## src/rtl/noc_ni_pkg.sv

```systemverilog
// Shared flit format definitions for the NoC network interface.
// Type codes, field widths and TX/RX tracker state encodings.
package noc_ni_pkg;

   localparam int NI_DATA_WIDTH = 32;
   localparam int LEN_W         = 12;
   localparam int ADDR_W        = 4;
   localparam int ID_W          = 8;
   localparam int TYPE_W        = 3;

   typedef enum logic [TYPE_W-1:0] {
      FT_HEAD = 3'b001,
      FT_BODY = 3'b010,
      FT_TAIL = 3'b100
   } flit_type_e;

   typedef enum logic [1:0] {
      S_IDLE,
      S_HEAD,
      S_BODY
   } tx_state_e;

   typedef enum logic {
      R_IDLE,
      R_PKT
   } rx_state_e;

endpackage

```

## src/rtl/noc_ni_rx_fifo.sv

```systemverilog
// Ejection FIFO: count-based, one-cycle write, combinational head read.
// Drops writes when full (unless popping); o_space is registered (>=2 free).
module noc_ni_rx_fifo #(
   parameter int W     = 32,
   parameter int DEPTH = 4
) (
   input  logic         i_clk,
   input  logic         i_rst,
   input  logic         i_push,
   input  logic [W-1:0] i_dat,
   input  logic         i_pop,
   output logic [W-1:0] o_dat,
   output logic         o_empty,
   output logic         o_space,
   output logic         o_ovf
);

   localparam int AW = $clog2(DEPTH);
   localparam int CW = $clog2(DEPTH + 1);
   localparam logic [CW-1:0] CNT_FULL = CW'(DEPTH);
   localparam logic [CW-1:0] CNT_LIM  = CW'(DEPTH - 2);

   logic [W-1:0]  r_mem [DEPTH];
   logic [AW-1:0] r_wr;
   logic [AW-1:0] r_rd;
   logic [CW-1:0] r_cnt;
   logic          r_space;
   logic          r_ovf;

   logic          w_full;
   logic          w_pop;
   logic          w_push;
   logic [CW-1:0] w_cnt_nxt;

   assign w_full  = (r_cnt == CNT_FULL);
   assign o_empty = (r_cnt == '0);
   assign w_pop   = i_pop & ~o_empty;
   // A pop frees the slot in the same cycle, so a write at full still lands.
   assign w_push  = i_push & (~w_full | w_pop);

   always_comb begin
      w_cnt_nxt = r_cnt;
      case ({w_push, w_pop})
         2'b10:   w_cnt_nxt = r_cnt + 1'b1;
         2'b01:   w_cnt_nxt = r_cnt - 1'b1;
         default: w_cnt_nxt = r_cnt;
      endcase
   end

   always_ff @(posedge i_clk) begin
      if (i_rst) begin
         r_wr    <= '0;
         r_rd    <= '0;
         r_cnt   <= '0;
         r_space <= 1'b0;
         r_ovf   <= 1'b0;
      end else begin
         if (w_push) r_wr <= r_wr + 1'b1;
         if (w_pop)  r_rd <= r_rd + 1'b1;
         r_cnt   <= w_cnt_nxt;
         r_space <= (w_cnt_nxt <= CNT_LIM);
         if (i_push && w_full && !w_pop) r_ovf <= 1'b1;
      end
   end

   always_ff @(posedge i_clk) begin
      if (w_push) r_mem[r_wr] <= i_dat;
   end

   assign o_dat   = r_mem[r_rd];
   assign o_space = r_space;
   assign o_ovf   = r_ovf;

endmodule

```

## src/rtl/noc_ni.sv

```systemverilog
// NoC network interface: packetizes requests into flits towards the router and
// buffers ejected flits, tracking RX packet framing and flagging errors.
module noc_ni
   import noc_ni_pkg::*;
#(
   parameter int          DATA_WIDTH = NI_DATA_WIDTH,
   parameter logic [3:0]  CUR_ADDR   = 4'b0010,
   parameter int          RX_DEPTH   = 4
) (
   input  logic                  i_clk,
   input  logic                  i_rst,
   input  logic                  i_pkt_valid,
   output logic                  o_pkt_ready,
   input  logic [ADDR_W-1:0]     i_pkt_dst,
   input  logic [LEN_W-1:0]      i_pkt_len,
   input  logic                  i_pld_valid,
   output logic                  o_pld_ready,
   input  logic [DATA_WIDTH-5:0] i_pld_data,
   output logic [DATA_WIDTH-1:0] o_tx,
   output logic                  o_drts,
   input  logic                  i_cts,
   input  logic [DATA_WIDTH-1:0] i_rx,
   input  logic                  i_rts,
   output logic                  o_dcts,
   output logic                  o_ej_valid,
   input  logic                  i_ej_ready,
   output logic [DATA_WIDTH-1:0] o_ej_flit,
   output logic                  o_ej_perr,
   output logic                  o_tx_err,
   output logic                  o_rx_ovf,
   output logic                  o_rx_proto_err
);

   tx_state_e              r_state;
   rx_state_e              r_rx_state;
   logic [LEN_W-1:0]       r_len;
   logic [LEN_W-1:0]       r_rem;
   logic [ADDR_W-1:0]      r_dst;
   logic [ID_W-1:0]        r_id;
   logic                   r_tx_err;
   logic                   r_proto_err;

   logic                   w_len_ok;
   logic                   w_drts;
   logic [TYPE_W-1:0]      w_type;
   logic [DATA_WIDTH-5:0]  w_fields;
   logic                   w_empty;
   logic [TYPE_W-1:0]      w_rx_type;

   assign w_len_ok = (r_len >= LEN_W'(2));

   always_comb begin
      w_drts = 1'b0;
      case (r_state)
         S_HEAD:  w_drts = i_cts & w_len_ok;
         S_BODY:  w_drts = i_cts & i_pld_valid;
         default: w_drts = 1'b0;
      endcase
   end

   // Reset gating keeps the router side quiet during the reset cycle itself.
   assign o_drts      = w_drts & ~i_rst;
   assign o_pld_ready = (r_state == S_BODY) & i_cts & ~i_rst;
   assign o_pkt_ready = (r_state == S_IDLE) & i_pkt_valid & ~i_rst;

   always_comb begin
      w_type   = FT_BODY;
      w_fields = i_pld_data;
      if (r_state == S_HEAD) begin
         w_type   = FT_HEAD;
         w_fields = {r_len, r_dst, CUR_ADDR, r_id};
      end else if (r_rem == LEN_W'(1)) begin
         w_type   = FT_TAIL;
      end
   end

   assign o_tx = {w_type, w_fields, ^{w_type, w_fields}};

   always_ff @(posedge i_clk) begin
      if (i_rst) begin
         r_state  <= S_IDLE;
         r_len    <= '0;
         r_rem    <= '0;
         r_dst    <= '0;
         r_id     <= '0;
         r_tx_err <= 1'b0;
      end else begin
         case (r_state)
            S_IDLE: begin
               if (i_pkt_valid) begin
                  r_len   <= i_pkt_len;
                  r_dst   <= i_pkt_dst;
                  r_state <= S_HEAD;
               end
            end
            S_HEAD: begin
               if (!w_len_ok) begin
                  r_tx_err <= 1'b1;
                  r_state  <= S_IDLE;
               end else if (i_cts) begin
                  r_rem   <= r_len - LEN_W'(1);
                  r_state <= S_BODY;
               end
            end
            S_BODY: begin
               if (w_drts) begin
                  if (r_rem == LEN_W'(1)) begin
                     r_id    <= r_id + 1'b1;
                     r_state <= S_IDLE;
                  end else begin
                     r_rem <= r_rem - LEN_W'(1);
                  end
               end
            end
            default: r_state <= S_IDLE;
         endcase
      end
   end

   assign w_rx_type = i_rx[DATA_WIDTH-1 -: TYPE_W];

   // Tracker follows every flit on the link, including ones the FIFO drops.
   always_ff @(posedge i_clk) begin
      if (i_rst) begin
         r_rx_state  <= R_IDLE;
         r_proto_err <= 1'b0;
      end else if (i_rts) begin
         case (w_rx_type)
            FT_HEAD: begin
               if (r_rx_state == R_PKT) r_proto_err <= 1'b1;
               r_rx_state <= R_PKT;
            end
            FT_BODY: begin
               if (r_rx_state == R_IDLE) r_proto_err <= 1'b1;
               r_rx_state <= R_PKT;
            end
            FT_TAIL: begin
               if (r_rx_state == R_IDLE) r_proto_err <= 1'b1;
               r_rx_state <= R_IDLE;
            end
            default: r_rx_state <= r_rx_state;
         endcase
      end
   end

   noc_ni_rx_fifo #(
      .W     (DATA_WIDTH),
      .DEPTH (RX_DEPTH)
   ) u_rx_fifo (
      .i_clk   (i_clk),
      .i_rst   (i_rst),
      .i_push  (i_rts),
      .i_dat   (i_rx),
      .i_pop   (i_ej_ready),
      .o_dat   (o_ej_flit),
      .o_empty (w_empty),
      .o_space (o_dcts),
      .o_ovf   (o_rx_ovf)
   );

   assign o_ej_valid     = ~w_empty;
   assign o_ej_perr      = ^o_ej_flit;
   assign o_tx_err       = r_tx_err;
   assign o_rx_proto_err = r_proto_err;

endmodule

```

## config.mk

```make
export PLATFORM = ihp-sg13g2
export DESIGN_NAME = noc_ni
export DESIGN_NICKNAME = d
export VERILOG_FILES = /design/src/rtl/noc_ni_pkg.sv /design/src/rtl/noc_ni_rx_fifo.sv /design/src/rtl/noc_ni.sv
export SDC_FILE = /design/constraint.sdc
export NUM_CORES = 1
export LEC_CHECK = 0
export ABC_AREA = 1
export CELL_PAD_IN_SITES_DETAIL_PLACEMENT = 0
export CELL_PAD_IN_SITES_GLOBAL_PLACEMENT = 1
export CORE_ASPECT_RATIO = 2
export CORE_MARGIN = 25
export CORE_UTILIZATION = 53
export CTS_CLUSTER_DIAMETER = 50
export DETAILED_ROUTE_END_ITERATION = 10
export DONT_BUFFER_PORTS = 1
export PLACE_DENSITY_LB_ADDON = 0.1
export SYNTH_ARGS = -nofsm -noshare
export SYNTH_HDL_FRONTEND = slang
export SYNTH_SLANG_ARGS = --single-unit
export TNS_END_PERCENT = 1
```

## constraint.sdc

```tcl
create_clock -name i_clk -period 2.9 [get_ports i_clk]
set_input_delay 0.725 -clock i_clk [delete_from_list [all_inputs] [get_ports i_clk]]
set_output_delay 0.725 -clock i_clk [all_outputs]
set_load 0.05 [all_outputs]
```

==> out/qor.txt, run 1 <==
GRT Util Overall -> 0.0942
Routability Congestion -> 0.576
final slew viol count -> 0
maxcap violations -> 0
CTS Hold Bufs -> 0
CTS Buffer Depth -> 3
CP max FO -> 6
most common cell after layout, fill and taps aside -> nand2_1
status -> finished, violations left
Detailed Place HPWL -> 33,200 microns
Remaining DRCs -> 0
Int Pwr -> 7.56 mW
P per Cell Area -> 537 mW/mm^2
Final ANT Viol Nets -> 0
slowest stage cell, crit path -> buf_1
first-pass GRT wire length -> 61,200 microns
Top Ports -> 156
chip height -> 315 microns
synth unique cells -> 31
failing checks -> max-fanout violations
CTS Root Cell -> buf_8
post-place setup slack -> 0.362 ns
placed instance area -> 0.0201 sq mm
register area share after synthesis -> 0.473
Core Rows -> 69
Sw Ratio -> 0.356
drt pass-1 iters -> 4
nets@finish -> 1,711
ANT cells -> 0
Hold Crit Class -> reg -> reg
DR iter-0 viols -> 606
combinational fraction of design power -> 0.385
final hold violation count -> 0
tapcell count -> 0
Peak Freq -> 0.356 GHz
CTS tree -> done
LEAKAGE -> 893 nW
Worst setup EP type -> primary output
Total Routed Length -> 40,600 microns
commonest cells after routing, fill and taps aside -> nand2_1, o21ai_1, tiehi, dfrbpq_1, inv_1
CTS H-Tree Depth -> 5
worst vdd ir -> 0.0149 V
final setup skew -> 0.0102 ns
Skew-Pair Late Insertion Delay -> 0.37 ns
remaining global-route overflow -> 0
Flop pwr share -> 0.407
DR WL/cell -> 24.8 microns
largest stage delay on the critical path -> 0.21 ns
starting density of the core -> 0.542
fin crit period -> 2.81 ns
Syn. warnings -> 1
Startpoint Class -> flop
via density per instance -> 5.57
CP Cell Sequence -> inv_4, nand2_2, buf_8, buf_2, o21ai_1, buf_1, buf_1, buf_1, buf_1, buf_1, buf_1, buf_1, buf_1, buf_1, buf_1, buf_1
antenna violations before repair -> 0
Port Buf Inserts -> 0
critical path required time -> 2.17 ns
largest net degree at the start of global routing -> 36
synthesized flop and latch total -> 180
measured slew at the worst slew-check pin -> 0.565 ns
final instance area -> 0.0219 sq mm
Clock Power Share -> 0.209
most used cell, CP -> buf_1
die area -> 0.0576 sq mm
syn avg cell area -> 14.1 sq um
vias in the first global route -> 8,892
Top Family by Delay on Critical Path -> buffers and inverters
fraction of layout cells with a size suffix above 1 -> 0.0726
TritonCTS Buffers -> 49
max-fanout violation count -> 1
synthesized area -> 0.0186 sq mm
setup TNS -> 0 ns
Slew Limit Headroom -> 0.775
placed insts -> 1,561
crit share post-route -> 0.969
Die Wd -> 183 microns
Cells after Synth -> 1,319
total power -> 11.7 mW
Switch Pwr -> 4.18 mW
Placeable Area -> 0.0344 sq mm
Worst Setup Path Type -> reg -> out
Setup WS post-layout -> 0.0889 ns
arrival time worst endpoint -> 2.09 ns
synthesis-to-finish area growth -> 17.2%
Vias -> 9,122
CTS clock-pin slew for the worst setup and hold paths -> 0.03 ns
Final Non-Filler Cells -> 1,638
total buffers and inverters traversed by the critical path -> 14
final setup vio count -> 0
Sinks on Clock Net -> 180
synth_stat cells (all sizes together):
cell type	n	share of area
tiehi	1	0.00039
nor2b	22	0.011
nand3	77	0.037
nand2	422	0.17
nand2b	13	0.0063
nor4	2	0.0012
a21oi	52	0.026
xor2	17	0.013
xnor2	57	0.044
buf	69	0.045
nand4	4	0.0023
inv	123	0.038
nand3b	1	0.00068
o21ai	190	0.092
and3	1	0.00068
nor2	57	0.024
nor3	25	0.013
and2	1	0.00049
dfrbpq	180	0.47
a21o	5	0.0034
routing by layer:
layer	GRT usage	wire length, microns
Metal5	0	0
Metal4	0.00584	2210
Metal3	0.127	15700
Metal2	0.260	22700
sequential cells by signal, indices dropped and copies added (netlist names), 2 cells and up, named ones only:
signal           cells
r_dst                4
r_id                 8
r_len               12
r_rem               12
r_state              2
u_rx_fifo.r_cnt      3
u_rx_fifo.r_mem    128
u_rx_fifo.r_rd       2
u_rx_fifo.r_wr       2
path summary, 6_finish.rpt:
check	startpoint	end	slack [ns]	cells past startpoint
setup / recovery	r_state[1]	o_tx[24]	0.09	16
hold / removal	u_rx_fifo.r_mem[0][2]	u_rx_fifo.r_mem[0][2]	0.29	2
setup reg to reg	u_rx_fifo.r_cnt[0]	u_rx_fifo.r_mem[2][6]	1.14	8
hold reg to reg	u_rx_fifo.r_mem[0][2]	u_rx_fifo.r_mem[0][2]	0.29	2
repair_timing:
item	in CTS	in global routing
hold endpoints to repair	0	0
setup buffers	0	16
gates cloned	0	0
pin swaps	1	12
resized for setup	2	24
endpoints found under the setup margin	2	2
power by group through the flow:
stage / sequential, mW / combinational, mW / clock, mW
floorplan: 4.68 / 3.60 / 0
global placement: 4.79 / 4.35 / 0
detailed placement: 4.81 / 4.40 / 0
CTS: 4.78 / 4.42 / 2.48
global route: 4.84 / 4.99 / 2.60
finish: 4.77 / 4.52 / 2.45
worst register-to-register path, delay by kind of cell (launching register included):
family | cells | stage delay, ns
AOI/OAI and AO/OA | 1 | 0.12
buffers and inverters | 3 | 0.50
and+or+nand+nor | 4 | 0.78
DFF | 1 | 0.23
cell type report:
| cell class | count | area, sq um |
|---|---|---|
| timing repair buffer | 148 | 1170 |
| sequential | 180 | 8830 |
| fill | 1853 | 12600 |
| clock inverter | 12 | 65.3 |
| tie | 180 | 1310 |
| multi-input combinational | 946 | 8280 |
| inverter | 123 | 709 |
| clock buffer | 49 | 1500 |
metrics by stage:
step | util | hold WS [ns]
floorplan | - | 0.268
global placement | 0.583 | 0.277
detailed placement | 0.583 | 0.281
CTS | 0.629 | 0.290
global route | 0.635 | 0.300
finish | 0.635 | 0.289
kinds of logic (layout without fill, tap and decap cells):
group,count (synthesis),count (layout),share of synthesized area
xor gates and xnor gates,74,74,0.0576
and+or+nand+nor,625,625,0.264
DFF,180,180,0.473
buffers and inverters,192,332,0.0834
AOI/OAI and AO/OA,247,247,0.121
other,1,180,0.000389
Note: power is estimated with default switching activity, not from simulation.
==> run 2, diff against run 1 <==
--- a/config.mk
+++ b/config.mk
@@ -14,6 +14,7 @@
 export CTS_CLUSTER_DIAMETER = 50
 export DETAILED_ROUTE_END_ITERATION = 10
 export DONT_BUFFER_PORTS = 1
+export GPL_TIMING_DRIVEN = 0
 export PLACE_DENSITY_LB_ADDON = 0.1
 export SYNTH_ARGS = -nofsm -noshare
 export SYNTH_HDL_FRONTEND = slang
==> out/qor.txt, run 2 (synthesized netlist as in run 1, its figures left out) <==
Core Rows -> 69
Die Wd -> 183 microns
final instance area -> 0.0223 sq mm
tapcell count -> 0
Skew-Pair Late Insertion Delay -> 0.38 ns
chip height -> 315 microns
fin crit period -> 3.05 ns
max-fanout violation count -> 1
Int Pwr -> 7.68 mW
CTS Hold Bufs -> 0
Hold Crit Class -> reg -> reg
DR WL/cell -> 29.9 microns
Largest regs -> u_rx_fifo.r_mem (128), r_len (12), r_rem (12)
nets@finish -> 1,711
total buffers and inverters traversed by the critical path -> 5
Worst Setup Path Type -> reg -> out
critical path required time -> 2.17 ns
CTS tree -> done
Placeable Area -> 0.0344 sq mm
Remaining DRCs -> 0
Flop pwr share -> 0.392
Sw Ratio -> 0.364
CTS Root Cell -> buf_8
largest stage delay on the critical path -> 0.23 ns
slowest stage cell, crit path -> dfrbpq_2
Setup WS post-layout -> -0.146 ns
final setup skew -> 0.00824 ns
status -> finished, violations left
final slew viol count -> 0
LEAKAGE -> 864 nW
ANT cells -> 0
Detailed Place HPWL -> 40,100 microns
drt pass-1 iters -> 5
die area -> 0.0576 sq mm
max reg flops -> 128
Routability Congestion -> 0.579
failing checks -> max-fanout violations, negative setup slack
placed instance area -> 0.0204 sq mm
fraction of layout cells with a size suffix above 1 -> 0.0971
Switch Pwr -> 4.40 mW
Total Routed Length -> 49,000 microns
maxcap violations -> 0
measured slew at the worst slew-check pin -> 0.731 ns
GRT Util Overall -> 0.114
CTS Buffer Depth -> 3
remaining global-route overflow -> 0
CP Cell Sequence -> inv_8, buf_4, buf_4, buf_2, nand2_1, nor2b_1, nor2_2, xnor2_1, xnor2_1, buf_1, nand2_1, nand2_1, nand2_1, nand2_1, nand2_1, nand2_2
placed insts -> 1,565
P per Cell Area -> 541 mW/mm^2
final setup vio count -> 2
RSZ-0062 raised after global routing -> true
Sinks on Clock Net -> 180
Final ANT Viol Nets -> 0
Worst setup EP type -> primary output
Startpoint Class -> flop
final hold violation count -> 0
CTS H-Tree Depth -> 5
starting density of the core -> 0.542
worst vdd ir -> 0.0284 V
CTS clock-pin slew for the worst setup and hold paths -> 0.03 ns
antenna violations before repair -> 0
Clock Power Share -> 0.204
total power -> 12.1 mW
Top Family by Delay on Critical Path -> simple AND/OR/NAND/NOR gates
Peak Freq -> 0.328 GHz
most used cell, CP -> nand2_1
CP max FO -> 8
arrival time worst endpoint -> 2.32 ns
largest net degree at the start of global routing -> 17
DR iter-0 viols -> 788
setup TNS -> -0.289 ns
crit share post-route -> 1.05
synthesis-to-finish area growth -> 19.8%
Top Ports -> 156
TritonCTS Buffers -> 49
most flop-heavy register -> u_rx_fifo.r_mem
Port Buf Inserts -> 0
Slew Limit Headroom -> 0.709
flop-to-flop setup slack -> 0.97 ns
commonest cells after routing, fill and taps aside -> nand2_1, o21ai_1, tiehi, dfrbpq_1, inv_1
Final Non-Filler Cells -> 1,638
combinational fraction of design power -> 0.404
most common cell after layout, fill and taps aside -> nand2_1
Vias -> 9,652
first-pass GRT wire length -> 70,300 microns
vias in the first global route -> 8,992
via density per instance -> 5.89
==> run 2: cell count changes in the layout (fill, tap and decap cells not counted), moves of 5 or more <==
cell,change
buf_8,+9
buf_4,+16
buf_1,-32
buf_16,+5
nand2_1,-5
nand2_2,+5
==> run 2: final timing paths <==
| path | from | endpoint | cells after the start |
|---|---|---|---|
| setup / recovery | flop | o_ej_perr | 16 |
| hold / removal | u_rx_fifo.r_mem[3][22] | u_rx_fifo.r_mem[3][22] | 2 |
| setup reg to reg | u_rx_fifo.r_cnt[0] | u_rx_fifo.r_mem[1][20] | 11 |
| hold reg to reg | u_rx_fifo.r_mem[3][22] | u_rx_fifo.r_mem[3][22] | 2 |
==> run 2: power groups by stage <==
stage	sequential [mW]	combinational [mW]	clock (mW)
after floorplan	4.68	3.60	0
after global routing	4.80	5.34	2.59
final	4.74	4.88	2.47
after detailed placement	4.76	4.67	0
after CTS	4.74	4.83	2.48
after global placement	4.74	4.48	0
==> run 2: repair_timing <==
action / CTS / global route
endpoints found under the setup margin: 13 / 3
pin swaps: 23 / 27
gates resized for setup: 50 / 9
setup buffers: 7 / 5
==> run 2: layer usage <==
| layer | vias up | wire [microns] | track usage |
|---|---|---|---|
| Metal5 | - | 0 | 0 |
| Metal4 | 0 | 3830 | 0.0145 |
| Metal3 | 374 | 17800 | 0.141 |
| Metal2 | 4481 | 27300 | 0.324 |
| Metal1 | 4797 | - | - |
==> run 2: area by class of cell <==
cell class              count  area (sq um)
plain buffers              69           876
clock buffers              49          1500
flip-flops and latches    180          8820
multi-input cells         946          8310
repair buffers             79           748
fillers                  1867         12100
tie cells                 180          1310
clock inverters            12          65.3
inverters                 123           709
==> run 2: worst min-delay path, cell delays in order (launching register included) <==
cell and delay [ns]:
dfrbpq_1 0.17, nand2_1 0.04, o21ai_1 0.04
==> run 2: per-stage QoR <==
stage	utilization	hold slack, ns	setup slack [ns]
after floorplan	-	0.268	0.265
after global placement	0.579	0.277	0.0889
after detailed placement	0.593	0.281	-0.542
after CTS	0.647	0.290	-0.199
after global routing	0.649	0.297	-0.343
final	0.649	0.287	-0.146
==> run 3, diff against run 2 <==
--- a/config.mk
+++ b/config.mk
@@ -10,7 +10,8 @@
 export CELL_PAD_IN_SITES_GLOBAL_PLACEMENT = 1
 export CORE_ASPECT_RATIO = 2
 export CORE_MARGIN = 25
-export CORE_UTILIZATION = 53
+export CORE_UTILIZATION = 54
+export CTS_BUF_LIST = sg13g2_buf_4
 export CTS_CLUSTER_DIAMETER = 50
 export DETAILED_ROUTE_END_ITERATION = 10
 export DONT_BUFFER_PORTS = 1
==> out/qor.txt, run 3 (synthesized netlist as in run 1, its figures left out) <==
remaining global-route overflow -> 0
Placeable Area -> 0.0341 sq mm
Worst Reg-to-Reg Cells -> 16
most common cell after layout, fill and taps aside -> nand2_1
Peak Freq -> 0.319 GHz
chip height -> 313 microns
Sinks on Clock Net -> 180
combinational fraction of design power -> 0.447
status -> finished, violations left
fraction of layout cells with a size suffix above 1 -> 0.0966
nets@finish -> 1,709
critical path required time -> 2.17 ns
DR WL/cell -> 29.9 microns
Slew Limit Headroom -> 0.703
fin crit period -> 3.14 ns
Top Ports -> 156
DR iter-0 viols -> 889
GRT Util Overall -> 0.115
Routability Congestion -> 0.565
Worst setup EP type -> primary output
worst vdd ir -> 0.0156 V
Total Routed Length -> 49,000 microns
Clock Power Share -> 0.116
final slew viol count -> 0
Sw Ratio -> 0.387
LEAKAGE -> 852 nW
Remaining DRCs -> 0
CTS tree -> done
Worst Setup Path Type -> reg -> out
Port Buf Inserts -> 0
GR peak layer -> Metal2
commonest cells after routing, fill and taps aside -> nand2_1, o21ai_1, tiehi, dfrbpq_1, inv_1
Largest regs -> u_rx_fifo.r_mem (128), r_len (12), r_rem (12)
starting density of the core -> 0.547
RSZ-0062 raised after global routing -> true
measured slew at the worst slew-check pin -> 0.744 ns
synthesis-to-finish area growth -> 15.4%
final hold violation count -> 0
ANT cells -> 0
Hold Crit Depth -> 2
CTS H-Tree Depth -> 5
RR Startpoint -> r_state[1]
via density per instance -> 5.87
most flop-heavy register -> u_rx_fifo.r_mem
tapcell count -> 0
WHS Endpoint -> u_rx_fifo.r_mem[0][2]
Startpoint Class -> flop
TritonCTS Buffers -> 49
CTS clock-pin slew for the worst setup and hold paths -> 0.04 ns
Switch Pwr -> 4.19 mW
Detailed Place HPWL -> 40,400 microns
total power -> 10.8 mW
setup TNS -> -0.452 ns
Metal4 usage -> 0.0109
failing checks -> max-fanout violations, negative setup slack
max-fanout violation count -> 1
Vias -> 9,608
largest net degree at the start of global routing -> 17
CP max FO -> 8
antenna violations before repair -> 0
Final ANT Viol Nets -> 0
CTS Buffer Depth -> 3
Flop pwr share -> 0.437
GRT Metal3 Usage -> 0.140
Setup WS post-layout -> -0.238 ns
final setup vio count -> 2
CTS Root Cell -> buf_4
maxcap violations -> 0
final setup skew -> 0.00860 ns
arrival time worst endpoint -> 2.41 ns
CTS Hold Bufs -> 0
P per Cell Area -> 502 mW/mm^2
grt Metal2 use -> 0.332
number of fill cells in the layout -> 1,955
crit share post-route -> 1.08
first-pass GRT wire length -> 70,400 microns
flop-to-flop setup slack -> 0.97 ns
drt pass-1 iters -> 5
Skew-Pair Late Insertion Delay -> 0.40 ns
die area -> 0.0567 sq mm
Hold Crit Start -> u_rx_fifo.r_mem[0][2]
Die Wd -> 181 microns
Core Rows -> 69
vias in the first global route -> 9,032
FF-to-FF End -> r_rem[6]
Int Pwr -> 6.62 mW
Hold Crit Class -> reg -> reg
max reg flops -> 128
post-place setup slack -> -0.501 ns
## run 3: changes by cell type in the layout (fill, tap and decap cells not counted)
| cell | previous run | this run |
|---|---|---|
| buf_4 | 16 | 60 |
| buf_16 | 21 | 6 |
| nor2_1 | 44 | 43 |
| nor2_2 | 13 | 14 |
| buf_2 | 26 | 31 |
| nand2_1 | 401 | 403 |
| nor3_2 | 3 | 4 |
| buf_1 | 89 | 88 |
| buf_8 | 45 | 10 |
| nand2_2 | 21 | 19 |
| nor3_1 | 22 | 21 |
## run 3: worst max-delay path, cell delays in order, from the launching register on
cell	delay [ns]
dfrbpq_2	0.20
inv_4	0.03
nand2_2	0.10
buf_8	0.12
buf_8	0.08
buf_16	0.07
o21ai_1	0.50
xnor2_1	0.22
xor2_1	0.20
xnor2_1	0.16
xor2_1	0.14
nand2_1	0.07
nand2_2	0.12
## run 3: power groups by stage
stage / Combinational, mW / Clock [mW] / Sequential [mW]
global route: 5.26 / 1.37 / 4.78
floorplan: 3.60 / 0 / 4.68
CTS: 4.80 / 1.26 / 4.73
detailed placement: 4.65 / 0 / 4.77
finish: 4.83 / 1.25 / 4.73
global placement: 4.45 / 0 / 4.75
## run 3: timing repair
action	in CTS	in global routing
endpoints found under the setup margin	13	3
hold endpoints to repair	0	0
pin swaps	24	11
setup buffers	10	0
resized for setup	49	4
## run 3: area by class of cell
type | instances | area (sq um) | area share
buffer | 69 | 876 | 0.0407
clock buffer | 49 | 711 | 0.0331
clock inverter | 12 | 65.3 | 0.00304
inverter | 123 | 709 | 0.0330
multi-input combinational | 946 | 8310 | 0.386
sequential | 180 | 8820 | 0.410
tie | 180 | 1310 | 0.0607
timing repair buffer | 77 | 711 | 0.0331
## run 3: metrics by stage
| stage | cell area (sq um) | instances | hold WS [ns] | util |
|---|---|---|---|---|
| after global placement | 19900 | 1498 | 0.278 | 0.586 |
| after CTS | 21500 | 1636 | 0.294 | 0.631 |
| final | 21500 | 1636 | 0.292 | 0.632 |
| after detailed placement | 20400 | 1565 | 0.281 | 0.600 |
| after floorplan | 19900 | 1498 | 0.268 | - |
| after global routing | 21500 | 1636 | 0.306 | 0.632 |
## run 3: per-layer routing
metal	vias to the layer above	wire [microns]
Metal1	4798	-
Metal3	418	17400
Metal4	0	4570
Metal2	4392	27000
Metal5	-	0
## run 3: worst max path at each step
stage                            to      startpoint  depth (start not counted)  slack [ns]
final                       o_tx[0]      r_state[1]                         12       -0.24
after global routing        o_tx[0]      r_state[1]                         12       -0.42
after CTS                   o_tx[0]      r_state[1]                         12       -0.24
after detailed placement  o_ej_perr            flop                         16       -0.50
after global placement      o_tx[0]      r_state[1]                         11        0.06
after floorplan             o_tx[0]  i_pld_data[11]                          8        0.26
